### config.mk
export PLATFORM = asap7
export DESIGN_NAME = multi_dataflow_engine_ctrl
export DESIGN_NICKNAME = d
export VERILOG_FILES = /design/src/rtl/multi_dataflow_engine_ctrl_pkg.sv /design/src/rtl/multi_dataflow_skid_buffer.sv /design/src/rtl/multi_dataflow_engine_ctrl.sv
export SDC_FILE = /design/constraint.sdc
export NUM_CORES = 1
export LEC_CHECK = 0
export ABC_CLOCK_PERIOD_IN_PS = 390
export BUFFER_PORTS_ARGS = -buffer_cell BUFx3_ASAP7_75t_R
export CAP_MARGIN = 15
export CORE_ASPECT_RATIO = 0.75
export CORE_MARGIN = 1
export CORE_UTILIZATION = 40
export CORNER = BC
export DETAILED_ROUTE_END_ITERATION = 16
export PLACE_DENSITY = 0.62
export SLEW_MARGIN = 20
export SYNTH_ARGS = -nofsm -noshare
export SYNTH_HDL_FRONTEND = slang
export SYNTH_SLANG_ARGS = --single-unit
### constraint.sdc
# times in ps, capacitances in fF
create_clock -name clk_i -period 390 [get_ports clk_i]
set_input_delay 39 -clock clk_i [delete_from_list [all_inputs] [get_ports clk_i]]
set_output_delay 39 -clock clk_i [all_outputs]
set_load 0.5 [all_outputs]
### src/rtl/multi_dataflow_engine_ctrl_pkg.sv
// Shared types and default widths for the multi-dataflow engine control stage.
// Imported by the engine controller and its output skid buffer.
package multi_dataflow_package;

    localparam int DEFAULT_DATA_W = 32;
    localparam int DEFAULT_CNT_W  = 16;
    localparam int DEFAULT_CFG_W  = 32;

    typedef enum logic [1:0] {
        ST_IDLE,
        ST_CONFIG,
        ST_RUN,
        ST_DONE
    } engine_state_t;

    typedef struct packed {
        logic                     clear;
        logic                     enable;
        logic                     start;
        logic [DEFAULT_CNT_W-1:0] cnt_limit;
        logic [DEFAULT_CFG_W-1:0] configuration;
    } ctrl_engine_ctrl_t;

    typedef struct packed {
        logic [DEFAULT_CNT_W-1:0] cnt;
        logic                     ready;
        logic                     done;
    } flags_engine_ctrl_t;

endpackage

### src/rtl/multi_dataflow_skid_buffer.sv
// Two-entry skid buffer between kernel output and sink streamer.
// Output is taken straight from storage, so out_valid_o is a registered signal.
module multi_dataflow_skid_buffer
    import multi_dataflow_package::*;
#(
    parameter int DATA_W = DEFAULT_DATA_W
) (
    input  logic              clk_i,
    input  logic              rst_ni,
    input  logic              flush_i,
    input  logic [DATA_W-1:0] in_data_i,
    input  logic              in_valid_i,
    output logic              in_ready_o,
    output logic [DATA_W-1:0] out_data_o,
    output logic              out_valid_o,
    input  logic              out_ready_i,
    output logic              full_o,
    output logic              empty_o
);

    logic [DATA_W-1:0] mem_q [2];
    logic              wr_ptr_q;
    logic              rd_ptr_q;
    logic [1:0]        count_q;
    logic              push;
    logic              pop;

    assign full_o      = (count_q == 2'd2);
    assign empty_o     = (count_q == 2'd0);
    // A pop frees the head slot in the same cycle, so a full buffer still accepts.
    assign in_ready_o  = ~full_o | out_ready_i;
    assign out_valid_o = ~empty_o;
    assign out_data_o  = empty_o ? '0 : mem_q[rd_ptr_q];
    assign push        = in_valid_i & in_ready_o;
    assign pop         = out_valid_o & out_ready_i;

    // NOTE: data storage has no reset; occupancy alone decides what is valid.
    always_ff @(posedge clk_i) begin
        if (push) begin
            mem_q[wr_ptr_q] <= in_data_i;
        end
    end

    // NOTE: sequential state uses non-blocking assignments so every register
    // samples pre-edge values regardless of statement order.
    always_ff @(posedge clk_i or negedge rst_ni) begin
        if (!rst_ni) begin
            wr_ptr_q <= 1'b0;
            rd_ptr_q <= 1'b0;
            count_q  <= 2'd0;
        end else if (flush_i) begin
            wr_ptr_q <= 1'b0;
            rd_ptr_q <= 1'b0;
            count_q  <= 2'd0;
        end else begin
            if (push) begin
                wr_ptr_q <= ~wr_ptr_q;
            end
            if (pop) begin
                rd_ptr_q <= ~rd_ptr_q;
            end
            case ({push, pop})
                2'b10:   count_q <= count_q + 2'd1;
                2'b01:   count_q <= count_q - 2'd1;
                default: count_q <= count_q;
            endcase
        end
    end

endmodule

### src/rtl/multi_dataflow_engine_ctrl.sv
// Engine control stage: turns FSM engine controls into a kernel start pulse and
// gated stream handshakes, and counts sink beats to report cnt/ready/done.
module multi_dataflow_engine_ctrl
    import multi_dataflow_package::*;
#(
    parameter int DATA_W = DEFAULT_DATA_W,
    parameter int CNT_W  = DEFAULT_CNT_W,
    parameter int CFG_W  = DEFAULT_CFG_W
) (
    input  logic              clk_i,
    input  logic              rst_ni,
    input  logic              test_mode_i,
    input  logic              clear_i,
    input  logic              enable_i,
    input  logic              start_i,
    input  logic [CNT_W-1:0]  cnt_limit_i,
    input  logic [CFG_W-1:0]  configuration_i,
    input  logic [DATA_W-1:0] in_data_i,
    input  logic              in_valid_i,
    output logic              in_ready_o,
    output logic [DATA_W-1:0] krn_in_data_o,
    output logic              krn_in_valid_o,
    input  logic              krn_in_ready_i,
    input  logic [DATA_W-1:0] krn_out_data_i,
    input  logic              krn_out_valid_i,
    output logic              krn_out_ready_o,
    output logic [DATA_W-1:0] out_data_o,
    output logic              out_valid_o,
    input  logic              out_ready_i,
    output logic              krn_start_o,
    output logic [CFG_W-1:0]  krn_config_o,
    output logic [CNT_W-1:0]  cnt_o,
    output logic              ready_o,
    output logic              done_o
);

    localparam logic [CNT_W-1:0] CNT_ONE = CNT_W'(1);

    engine_state_t    state_q;
    engine_state_t    state_d;
    logic [CNT_W-1:0] limit_q;
    logic [CNT_W-1:0] cnt_q;
    logic [CNT_W-1:0] acc_q;
    logic [CFG_W-1:0] cfg_q;
    logic             active;
    logic             in_run;
    logic             start_job;
    logic             krn_hs;
    logic             sink_hs;
    logic             skid_pop;
    logic             skid_full;
    logic             last_beat;
    logic [1:0]       unused_skid_flags;
    logic             unused_test_mode;

    assign unused_test_mode = test_mode_i;

    // Clear outranks everything and enable low freezes, so both block handshakes.
    assign active = enable_i & ~clear_i;
    assign in_run = (state_q == ST_RUN);

    assign krn_in_data_o   = in_data_i;
    assign krn_in_valid_o  = in_run & active & in_valid_i;
    assign in_ready_o      = in_run & active & krn_in_ready_i;
    assign krn_out_ready_o = in_run & active & ~skid_full & (acc_q < limit_q);
    assign krn_hs          = krn_out_valid_i & krn_out_ready_o;
    assign skid_pop        = in_run & active & out_ready_i;
    assign sink_hs         = out_valid_o & skid_pop;
    assign last_beat       = ((cnt_q + CNT_ONE) == limit_q);

    assign ready_o      = (state_q == ST_IDLE) || (state_q == ST_DONE);
    assign done_o       = (state_q == ST_DONE);
    assign cnt_o        = cnt_q;
    assign krn_config_o = cfg_q;

    multi_dataflow_skid_buffer #(
        .DATA_W (DATA_W)
    ) u_skid (
        .clk_i       (clk_i),
        .rst_ni      (rst_ni),
        .flush_i     (clear_i),
        .in_data_i   (krn_out_data_i),
        .in_valid_i  (krn_hs),
        .in_ready_o  (unused_skid_flags[0]),
        .out_data_o  (out_data_o),
        .out_valid_o (out_valid_o),
        .out_ready_i (skid_pop),
        .full_o      (skid_full),
        .empty_o     (unused_skid_flags[1])
    );

    // NOTE: every signal written here gets a default first, so no path leaves
    // one unassigned and no latch is inferred.
    always_comb begin
        state_d     = state_q;
        start_job   = 1'b0;
        krn_start_o = 1'b0;
        if (clear_i) begin
            state_d = ST_IDLE;
        end else if (enable_i) begin
            unique case (state_q)
                ST_IDLE, ST_DONE: begin
                    if (start_i) begin
                        start_job = 1'b1;
                        state_d   = ST_CONFIG;
                    end
                end
                ST_CONFIG: begin
                    krn_start_o = 1'b1;
                    state_d     = (limit_q == '0) ? ST_DONE : ST_RUN;
                end
                ST_RUN: begin
                    if (sink_hs && last_beat) begin
                        state_d = ST_DONE;
                    end
                end
                default: state_d = ST_IDLE;
            endcase
        end
    end

    always_ff @(posedge clk_i or negedge rst_ni) begin
        if (!rst_ni) begin
            state_q <= ST_IDLE;
        end else begin
            state_q <= state_d;
        end
    end

    // acc_q cannot pass limit_q because krn_out_ready_o already requires acc_q < limit_q.
    always_ff @(posedge clk_i or negedge rst_ni) begin
        if (!rst_ni) begin
            limit_q <= '0;
            cfg_q   <= '0;
            cnt_q   <= '0;
            acc_q   <= '0;
        end else if (clear_i) begin
            cnt_q <= '0;
            acc_q <= '0;
        end else if (start_job) begin
            limit_q <= cnt_limit_i;
            cfg_q   <= configuration_i;
            cnt_q   <= '0;
            acc_q   <= '0;
        end else begin
            if (krn_hs) begin
                acc_q <= acc_q + CNT_ONE;
            end
            if (sink_hs) begin
                cnt_q <= cnt_q + CNT_ONE;
            end
        end
    end

endmodule
Word level (Yosys, flattened, before mapping)
Memory sizes are Yosys's and may differ from the RTL's.
Cells that the tools add are included.

word-level totals
  output and inout port bits = 119
  register bits after elaboration = 86
  memories kept = 1
  RAM bits = 64
  logic and storage cells = 81

memory list
  memory        depth  bits a word  read ports  clocked after memory_dff  write ports  line                              RTL
  u_skid.mem_q  2      32           1           0                         1            multi_dataflow_skid_buffer.sv:21  logic [DATA_W-1:0] mem_q [2];

operators by class
  reductions and logical operators = 14
  eq/ne operators = 9
  add/subtract/negate cells = 4
  multiplexer cells = 28
  order comparisons = 1
  bitwise gates (word level) = 16

operators by type and width
  kind                                                                    count
  16-bit 2-to-1 mux                                                       6
  16-bit by 1-bit adder with 16-bit output (second input constant)        2
  32-bit 2-to-1 mux                                                       1
  16-bit equality test                                                    1
  16-bit zero test                                                        1
  16-bit < comparator                                                     1
  1-bit 2-to-1 mux                                                        14
  1-bit AND                                                               10
  2-bit 2-to-1 mux                                                        5
  3-bit nonzero test                                                      3
  2-bit equality test (second input constant)                             4
  2-bit case mux with 3 select lines                                      1
  2-bit nonzero test                                                      3
  1-bit inverter                                                          5
  2-bit by 1-bit equality test with 1-bit output (second input constant)  2
  2-bit zero test                                                         2
  2-bit case mux with 2 select lines                                      1
  3-bit by 2-bit != test with 1-bit output (second input constant)        1
  3-bit != test (second input constant)                                   1
  3-bit AND reduction                                                     1
  2-bit by 1-bit adder with 2-bit output (second input constant)          1
  2-bit AND reduction                                                     1
  2-bit OR reduction                                                      1
  2-bit by 1-bit subtractor with 2-bit output (second input constant)     1
  3 further kinds                                                         3

Depth between registers and ports, before layout
Gate-level depths: netlist (run 1).

  depth after elaboration = 10
  mapped depth = 10
  gate-level depth less buffers = 7

Hierarchy
From an unflattened synthesis (run 1), not the netlist that was laid out.

unflattened totals
  cells, all modules = 913
  area total of the unflattened synthesis = 120.766 µm²

by module, submodules not included
  module                      seq. area each (µm²)  area each (µm²)  cells each  instances
  multi_dataflow_engine_ctrl  31.085                74.256           564         1
  multi_dataflow_skid_buffer  20.179                46.510           349         1

Worst setup path after synthesis (run 1)
No wires, ideal clock.

  path kind = register -> register
  start = register cnt_q[4], in the netlist cnt_o[4]
  end = register state_q[0]
  path buffers = 1
  slack = 119.1 ps
  setup time = 14.7 ps
  arrival time = 256.3 ps
  cell stages (with the launch flop) = 9
  data required time = 375.3 ps
  cells stage by stage = DFFASRHQNx1 OR5x1 BUFx3 OR4x1 OR4x1 XNOR2x1 AND4x1 AND5x1 OA21x2

on the way
  cells in the longest elaborated chain, start to end = 5

RTL lines
  item                                                line                               RTL
  start: declaration                                  multi_dataflow_engine_ctrl.sv:42   logic [CNT_W-1:0] cnt_q;
  start signal: assignment                            multi_dataflow_engine_ctrl.sv:150  cnt_q <= cnt_q + CNT_ONE;
  16-bit by 1-bit adder with 16-bit output            multi_dataflow_engine_ctrl.sv:69   assign last_beat = ((cnt_q + CNT_ONE) == limit_q);
  16-bit equality test                                multi_dataflow_engine_ctrl.sv:69
  1-bit logical AND                                   multi_dataflow_engine_ctrl.sv:113  if (sink_hs && last_beat) begin
  3-bit by 2-bit != test with 1-bit output (no line)  -
  3-bit AND reduction (no line)                       -
  end signal: assignment                              multi_dataflow_engine_ctrl.sv:126  state_q <= state_d;
  end: declaration                                    multi_dataflow_engine_ctrl.sv:39   engine_state_t state_q;

Every way passes these cells.
A chain may end at the register's enable or synchronous reset.

Worst setup path after layout (run 1)
  start = register limit_q[7]
  end = memory u_skid.mem_q[0][28] (netlist name)

on the way
  cells in the longest elaborated chain, start to end = 6

RTL lines
  item                                    line                               RTL
  start: declaration                      multi_dataflow_engine_ctrl.sv:41   logic [CNT_W-1:0] limit_q;
  start signal: assignment                multi_dataflow_engine_ctrl.sv:141  limit_q <= cnt_limit_i;
  16-bit < comparator                     multi_dataflow_engine_ctrl.sv:65   assign krn_out_ready_o = in_run & active & ~skid_full & (acc_q < limit_q);
  1-bit AND                               multi_dataflow_engine_ctrl.sv:65
  1-bit AND                               multi_dataflow_engine_ctrl.sv:66   assign krn_hs = krn_out_valid_i & krn_out_ready_o;
  1-bit AND                               multi_dataflow_skid_buffer.sv:34   assign push = in_valid_i & in_ready_o;
  1-bit 2-to-1 mux                        multi_dataflow_skid_buffer.sv:39   if (push) begin
  1-bit 2-to-1 mux (not written as such)  multi_dataflow_skid_buffer.sv:40   mem_q[wr_ptr_q] <= in_data_i;
  end: declaration                        multi_dataflow_skid_buffer.sv:21

Every way passes these cells.

==> results list, run 1 <==
* WL M2: 1.111 mm
- Max clock buf depth: 2
* Crit. Startpoint: limit_q[7]$_DFFE_PN0P_
- The worst setup path is of the reg -> reg kind.
- Setup slack at placement: around 63 ps
* Bufs and invs on worst path: 1
* Library cells used by synthesis: 34
- Stages on worst setup path: 8
- For the finished layout, the period the worst path requires is ~330 ps.
- The die is 21.95 um wide.
- Setup violations remaining at the end of the flow were counted as 0.
- Port-buffer cells: between 150 and 200
- In the final layout, the share of cells above drive strength 1 is between 40% and 50%.
- First-pass GRT wire length: 4.272 mm
- In the routed design, unresolved DRC markers number 0.
* Maximum vdd ir drop: 3.565 mV
* Power Dens Cells: 12590 nW/um2
- Main combinational cell family by area after synthesis: compound AO/OA/AOI/OAI gates
- Worst-case hold slack: between 7 and 8 ps
- The finished cells cover around 150 um2.
- For this run the aggregate overflow at the end of global routing stands at 0.
- Count of cells along the worst register-to-register path: 8
- Library cell occupying the most area in the post-synthesis netlist: DFFASRHQNx1_ASAP7_75t_R
- Layout overhead on the synthesized area: 27.45%
* Proportion of netlist area held by the largest area contributor: 27.29%
* Type of the worst min-delay path: in -> reg
- Core occupancy in the finished layout: 51.45%
- For this run, the slowest stage of the critical path takes ~62 ps.
- Once the floorplan was initialized, standard cells occupied 40.37% of the core.
* Synthesized-area fraction occupied by xor and xnor cells: 5.407%
- The worst register-to-register path begins at limit_q[7]$_DFFE_PN0P_.
* Pin count of the biggest net entering global routing: 97
- In this run the critical register-to-register path is captured at u_skid.mem_q[0][28]$_DFFE_PP_.
- Summing the areas of all fa, ha and maj instances in the mapped netlist gives 0.1098% of the synthesized area.
- The filler cells instantiated in the layout total between 1500 and 2000.
- Setup repair after global routing left no endpoint under its margin.
- Count of instances resized after the clock tree is built: 0
- The routed design uses 1.170 mm of M3 wire.
* Weighted congestion at the end of routability-driven global placement: 0.5563
* Number of global-route vias before repair: 8733
* Compound-cell area share of the yosys netlist: roughly a fifth
* Number of maximum-capacitance violations: 0
- N_diodes: 0
* Slew Limit Fails: 0
- For the worst setup path, the data arrival time is about 380 ps.
* Number of detailed-routing iterations run before antenna repair: 3
- After detailed routing, the average wire length per cell comes to 1.950 um.
- The final hold violation count was 0.
* Synthesized instance count: around 920
- Crit-path cells: XNOR2x1 -> AND2x2 -> AND4x1 -> AO21x1 -> AOI211x1 -> NAND2x1 -> BUFx6f -> AO21x1
* Internal power summed over all cells: 1370 uW
- In this run the remaining antenna-violating nets after routing total 0.
- Share of synthesized cell area in and, or, nand and nor gates: 20.33%
- Slack of the worst reg-to-reg path: approximately 62 ps
- The share of total power dissipated in the clock network is between 30% and 40%.
- Worst slew pin tran: just over 300 ps
* Required time reported for the critical path endpoint: around 440 ps
- The run finished with clean final reports.
- The clock reaches the later pin of the worst-skew pair after roughly 65 ps.
- In this run the cell area of the synthesized design comes to about 120 um2.
* Detailed router's first-iteration violation count: approximately 230
- Of the total power, registers draw approximately two fifths.
* Library cell used as clock root buffer: BUFx4_ASAP7_75t_R
* Timing endpoint of the critical path: u_skid.mem_q[0][28]$_DFFE_PP_
- Num CTS Buffers: 17
- The final layout contains routed wiring with a total length of 2.691 mm.
- The region available for standard cell placement spans just under 300 um2.
- CP max stage cell: DFFASRHQNx1_ASAP7_75t_R
* Worst clock skew on the final layout: 6.108 ps
- After synthesis, the mean cell area works out to 0.1296 um2.
- Period utilization: approximately 84%
- The clock tree synthesis step divided the H-tree into 4 levels.
- The net count of the finished layout is 1379.
* Dominant cell type by count on the critical path: AO21x1_ASAP7_75t_R
- Combinational cells account for around a quarter of the total power.
- In the final timing run, aggregate negative setup slack is 0 ps.
* Via density per instance: a little under 7
* # clock sinks: 150
- After detailed placement, the total cell area comes to ~140 um2.
* Sequential cell area: ~51 um2
* Row Count: 55
- The routed design uses approximately 260 um of M4 wire.
* TritonCTS clock tree: done
- Max Freq: roughly 3000 MHz
- Setup slack closes at ~62 ps.
* Flop and latch count out of synthesis: 150
- STA classifies the critical path startpoint as a flop.
- For this run, the number of Yosys warnings is 1.
- Global routing used under 10% of the available tracks.
- Full die area: ~370 um2
- Detailed Place HPWL: roughly 1.8 mm
* Vias: 9311
* Top Ports: between 200 and 250
* Net switching power: between 500 and 600 uW
- Die outline height: between 15 and 20 um
- Area contributors post-synth: DFFASRHQNx1_ASAP7_75t_R, DFFHQNx1_ASAP7_75t_R, AO21x1_ASAP7_75t_R
- Clock-pin slew reported for the worst setup and hold paths after clock tree synthesis: roughly 14 ps
- Measured against its own limit, the worst slew margin works out to between 4 and 5%.
* Sequential area share after synthesis: a little over two fifths
* Delay-heaviest family, CP: simple AND/OR/NAND/NOR gates
* Multi-input logic area: about 55 um2
- Static leakage power: 0.08955 uW
* Sort of element at the end of the critical path: flop
- Switching share of total power: ~29%
- Crit-path max FO: 24
-- registers in the layout (all words and copies together) (netlist names) --
name,cells
krn_config_o,32
u_skid.wr_ptr_q,1
limit_q,16
u_skid.count_q,2
state_q,2
cnt_o,16
u_skid.mem_q,64
acc_q,16
u_skid.rd_ptr_q,1
-- power by group through the flow --
stage	Combinational, uW	Clock [uW]	Sequential (uW)
6_report	498	631	787
5_1_grt	523	657	795
4_1_cts	497	640	788
3_5_place_dp	465	0	800
3_3_place_gp	460	0	801
2_1_floorplan	354	0	775
-- synthesized netlist by cell type --
| library cell | instances |
|---|---|
| AND2x2_ASAP7_75t_R | 12 |
| AND3x1_ASAP7_75t_R | 53 |
| AND4x1_ASAP7_75t_R | 15 |
| AND5x1_ASAP7_75t_R | 3 |
| AO211x2_ASAP7_75t_R | 2 |
| AO21x1_ASAP7_75t_R | 112 |
| AO22x1_ASAP7_75t_R | 5 |
| AO31x2_ASAP7_75t_R | 5 |
| AO32x1_ASAP7_75t_R | 3 |
| AOI211x1_ASAP7_75t_R | 5 |
| AOI21x1_ASAP7_75t_R | 5 |
| BUFx2_ASAP7_75t_R | 83 |
| BUFx3_ASAP7_75t_R | 4 |
| BUFx4f_ASAP7_75t_R | 3 |
| DFFASRHQNx1_ASAP7_75t_R | 86 |
| DFFHQNx1_ASAP7_75t_R | 64 |
| INVx1_ASAP7_75t_R | 142 |
| MAJx2_ASAP7_75t_R | 1 |
| NAND2x1_ASAP7_75t_R | 42 |
| NAND3x1_ASAP7_75t_R | 1 |
| NOR2x1_ASAP7_75t_R | 60 |
| NOR3x1_ASAP7_75t_R | 3 |
| OA211x2_ASAP7_75t_R | 37 |
| OA21x2_ASAP7_75t_R | 45 |
| OA31x2_ASAP7_75t_R | 1 |
| OAI21x1_ASAP7_75t_R | 11 |
| OR2x2_ASAP7_75t_R | 14 |
| OR3x1_ASAP7_75t_R | 47 |
| OR4x1_ASAP7_75t_R | 11 |
| OR5x1_ASAP7_75t_R | 6 |
| TIEHIx1_ASAP7_75t_R | 1 |
| XNOR2x1_ASAP7_75t_R | 3 |
| XNOR2x2_ASAP7_75t_R | 34 |
| XOR2x2_ASAP7_75t_R | 3 |
-- placed cells by master, fill, tap and decap left out, drive strengths merged, types with 15 or more instances in the layout --
cell type,count
DFFHQN,64
OA21,45
TIEHI,86
BUF,345
AND4,15
AO21,112
DFFASRHQN,86
XNOR2,37
NAND2,42
NOR2,60
AND3,53
INV,149
OA211,37
OR3,47
-- final cells by class --
class,instances,area share [%]
multi-input combinational,539,36.26
sequential,150,33.67
timing repair buffer,321,17.46
inverter,142,4.080
clock buffer,24,3.381
tie,86,2.471
tap,110,2.107
clock inverter,8,0.5746
-- through the flow --
stage	total power (uW)	std cells
after global placement	1261	1212
after CTS	1925	1380
after global routing	1976	1380
final	1917	1380
after floorplan	1129	1007
after detailed placement	1265	1213
-- worst register-to-register path, delay by kind of cell, from the launching register on --
kind | cells | stage delay, ps
xor+xnor | 1 | 25
simple gates | 3 | 98
compound gates | 3 | 104
flops | 1 | 62
buf+inv | 1 | 28
-- layer usage --
metal | vias to the layer above | track usage, % | share of wire (%)
M1 | 3600 | - | -
M2 | 5023 | 21.36 | 41
M3 | 511 | 15.82 | 43
M4 | 161 | 3.097 | 9.6
M5 | 16 | 3.072 | 4.8
M6 | 0 | 0.6674 | 0.78
M7 | - | 0 | 0
-- logic make-up (layout without fill, tap and decap cells) --
group,Yosys count,count (layout)
flops,150,150
fa+ha+maj,1,1
other cells,1,86
simple gates,267,267
xor+xnor,40,40
buf+inv,232,495
compound gates,231,231
-- timing repair --
action | CTS | global route
setup buffers | 0 | 0
hold buffers | 135 | 0
endpoints found under the hold margin | 124 | 0
-- how the worst min path moves through the flow --
stage                                  startpoint                             to  cells past startpoint
global route                    krn_out_data_i[1]   u_skid.mem_q[0][1]$_DFFE_PP_                      4
finish                          krn_out_data_i[2]   u_skid.mem_q[0][2]$_DFFE_PP_                      4
floorplan                                  rst_ni           acc_q[0]$_DFFE_PN0P_                      0
CTS                            krn_out_data_i[27]  u_skid.mem_q[0][27]$_DFFE_PP_                      4
detailed placement  u_skid.mem_q[1][14]$_DFFE_PP_  u_skid.mem_q[1][14]$_DFFE_PP_                      2
global placement             cnt_o[6]$_DFFE_PN0P_           cnt_o[6]$_DFFE_PN0P_                      1
(Power assumes the default switching activity.)
==> run 2: changes to the inputs <==
--- a/config.mk
+++ b/config.mk
@@ -5,7 +5,7 @@
 export SDC_FILE = /design/constraint.sdc
 export NUM_CORES = 1
 export LEC_CHECK = 0
-export ABC_CLOCK_PERIOD_IN_PS = 390
+export ABC_CLOCK_PERIOD_IN_PS = 260
 export BUFFER_PORTS_ARGS = -buffer_cell BUFx3_ASAP7_75t_R
 export CAP_MARGIN = 15
 export CORE_ASPECT_RATIO = 0.75
@@ -13,7 +13,7 @@
 export CORE_UTILIZATION = 40
 export CORNER = BC
 export DETAILED_ROUTE_END_ITERATION = 16
-export PLACE_DENSITY = 0.62
+export PLACE_DENSITY = 0.64
 export SLEW_MARGIN = 20
 export SYNTH_ARGS = -nofsm -noshare
 export SYNTH_HDL_FRONTEND = slang
==> constraint.sdc (replaced) <==
# times in ps, capacitances in fF
create_clock -name clk_i -period 260 [get_ports clk_i]
set_input_delay 26 -clock clk_i [delete_from_list [all_inputs] [get_ports clk_i]]
set_output_delay 26 -clock clk_i [all_outputs]
set_load 0.5 [all_outputs]
==> run 2 against run 1 <==
- sequential power rose by 45%
- worst hold slack got worse by 4.1 ps
- final area rose by 8.8%
- sequential cell count did not move
- setup slack got worse by 58 ps
- utilization rose by 4.5 points
- clock-buffer cell count fell by 3
- critical path depth fell by 2
- critical path type is now reg -> out
- largest cell class unchanged
==> results list, run 2 (same netlist as run 1, synthesis figures left out) <==
- N_diodes: 0
* Clk network pwr share: 29.4%
- Dividing the detail-routed wire length by the instance count gives ~1.9 um.
* Reg power frac: 38.2%
- Delay-heaviest family, CP: compound AO/OA/AOI/OAI gates
- Prior to clock tree synthesis, the placed netlist has a worst setup slack of around 2.2 ps.
* Worst slew pin tran: ~110 ps
- For this design the static power due to leakage is between 0.1 and 0.15 uW.
- For this design, the sink count on the clock tree is 150.
* Hold Path Cell Cnt: 4
- IR analysis of the VDD net gives a maximum drop of about 5.4 mV.
- Worst clock skew on the final layout: around 3.8 ps
- Required time reported for the critical path endpoint: around 230 ps
* Pin count of the biggest net entering global routing: a little under 60
- Library cell used as clock root buffer: BUFx4_ASAP7_75t_R
* Worst-case hold slack: between 3 and 4 ps
* Count of final setup violators: 0
- CP arrival: between 200 and 250 ps
- The first global-routing pass estimated about 4.5 mm of wire.
* Placed Cells incl. Taps: around 1300
- Static timing analysis puts the maximum clock frequency at 3910 MHz.
* Top routing layer in use: M6
- Slew Limit Fails: 0
- Together, buffers and inverters on the worst path number 1.
- The filler cells instantiated in the layout total 1524.
- between 200 and 250 I/O pins were placed.
* Crit-path cells: XNOR2x1 -> AND2x2 -> AO32x1 -> AO21x2 -> AOI211x1 -> BUFx3
- For this block, the initial DRC count from the detailed router was 250.
- The worst register-to-register path has a setup slack of 6 ps.
* Port-buffer cells: 175
- More flip-flops sit in one register than any other, and that register is u_skid.mem_q.
* Flip-flop count of the largest register, all copies and words added: 64
* Number of maximum-capacitance violations: 0
- Starting density of the core: 40.37%
- Final cell count without fillers: about 1500
* Final layout net count: around 1500
- Global Route Usage Sum: a little under a tenth
- In this run the worst path has a maximum fanout of 5.
- The run finished with clean final reports.
- Switching share of total power: a little under 30%
* CP max stage delay: 57 ps
* WL M2: between 1 and 1.5 mm
- Hold_sp: krn_out_data_i[31]
- Final period demand of the worst path: about 260 ps
* Number of endpoints with negative hold slack in the final report: 0
- Die outline height: 16.97 um
- Most frequent standard cell in the layout excluding fill and tap cells: BUFx3_ASAP7_75t_R
- The number of global-route vias before repair is 9480.
- Combinational logic is responsible for 32.4% of the overall power.
- Clock-pin slew reported for the worst setup and hold paths after clock tree synthesis: 13 ps
* Number of detailed-routing iterations run before antenna repair: 4
- Row Count: 55
- Power spread over the standard cell area amounts to ~18000 nW/um2.
- Type of the worst min-delay path: in -> reg
* Total detailed-routing wirelength: around 2.9 mm
- CP Launch Type: flop
- Unrepaired setup endpoints after global routing: yes
* Full die area: between 300 and 400 um2
- M4 wire length: ~300 um
- Weighted congestion at the end of routability-driven global placement: 0.5642
- Compared with the post-synthesis result, the final layout area differs by 38.67%.
- Counting along the longest clock path gives a buffer depth of 2.
- Via density per instance: 6.617
- Power Total: 2973 uW
- Detailed placement ended at an HPWL of around 1.9 mm.
* Sort of element at the end of the critical path: output pin
- Among all stages on the critical path, the largest delay is contributed by DFFASRHQNx1_ASAP7_75t_R.
- The total overflow left after global routing is 0.
- TritonCTS built the clock tree.
* Net switching power: roughly 880 uW
- The die is 21.95 um wide.
- Number of design rule violations left after detail routing: 0
- Measured against its own limit, the worst slew margin works out to between 60% and 70%.
- The worst path uses 98.36% of the clock period.
- The worst register-to-register path ends at acc_q[4]$_DFFE_PN0P_.
* Num CTS Buffers: 17
- For this block, the via count after detailed routing is 10250.
- The setup path with the least slack is of type reg -> out.
- CTS built an H-tree with a depth of 4.
- The core region is between 200 and 300 um2.
- Internal power summed over all cells: around 2100 uW
- Share of post-route cells with drive strength above 1: between 40% and 50%
- Count of cells along the worst register-to-register path: 9
- The worst hold path terminates at u_skid.mem_q[1][31]$_DFFE_PP_.
- Final worst slack: approximately 4.3 ps
- Once detail routing completed, the nets flagged for antenna violations numbered 0.
- Clock latency on the worst-skew pair: 64 ps
- Most frequent cells in the layout: BUFx3_ASAP7_75t_R, BUFx2_ASAP7_75t_R, INVx1_ASAP7_75t_R
- Detailed routing placed a total of 1.335 mm of wire on M3.
- Start of the worst register-to-register path: limit_q[2]$_DFFE_PN0P_
## run 2: changes by cell type in the layout (fill, tap and decap cells not counted), sizes merged
cell,before,now
BUF,345,511
CKINVDC,1,2
INV,149,151
## run 2: area by class of cell
cell class | count | area (um2) | share of cell area [%]
sequential | 150 | 51.26 | 30.95
clock buffer | 21 | 4.272 | 2.579
tie | 86 | 3.762 | 2.271
tap | 110 | 3.208 | 1.936
timing repair buffer | 490 | 40.11 | 24.21
inverter | 142 | 6.211 | 3.750
multi-input combinational | 539 | 55.39 | 33.44
clock inverter | 11 | 1.429 | 0.8626
## run 2: tightest hold or removal path, cell delays in order
cell and delay, ps:
BUFx2_ASAP7_75t_R 11, BUFx3_ASAP7_75t_R 12, OR3x1_ASAP7_75t_R 19, OA21x2_ASAP7_75t_R 12
## run 2: layer usage
metal / track usage (%) / vias to the layer above
M1: - / 3937
M2: 22.17 / 5523
M3: 17.70 / 608
M5: 2.706 / 38
M4: 3.483 / 144
M7: 0 / -
M6: 0.6341 / 0
## run 2: worst max path at each step
stage | start | end | depth (start not counted)
5_1_grt | acc_q[2]$_DFFE_PN0P_ | krn_out_ready_o | 6
3_3_place_gp | acc_q[2]$_DFFE_PN0P_ | acc_q[10]$_DFFE_PN0P_ | 8
2_1_floorplan | cnt_o[1]$_DFFE_PN0P_ | state_q[0]$_DFFE_PN0P_ | 9
3_5_place_dp | acc_q[3]$_DFFE_PN0P_ | u_skid.mem_q[0][29]$_DFFE_PP_ | 8
4_1_cts | acc_q[3]$_DFFE_PN0P_ | krn_out_ready_o | 6
6_report | acc_q[2]$_DFFE_PN0P_ | krn_out_ready_o | 6
## run 2: repair_timing
action | in CTS | in global routing
pin swaps | 3 | 9
resized for setup | 2 | 6
hold buffers | 219 | 17
setup endpoints to repair | 20 | 35
endpoints found under the hold margin | 144 | 17
cloned | 0 | 1
setup buffers | 1 | 8
## run 2: power by group through the flow
stage	logic [uW]	clock network [uW]	registers, uW
global route	1000	911	1150
detailed placement	797	0	1150
global placement	792	0	1150
finish	963	874	1140
floorplan	530	0	1160
CTS	948	881	1130
## run 2: stage by stage
| step | utilization, % | TNS, ps | area, um2 |
|---|---|---|---|
| after global placement | 47.85 | 0 | 141.6 |
| final | 55.98 | 0 | 165.6 |
| after CTS | 55.22 | -2.415 | 163.4 |
| after floorplan | - | -2.734 | 123.3 |
| after detailed placement | 47.85 | 0 | 141.6 |
| after global routing | 55.98 | -5.113 | 165.6 |
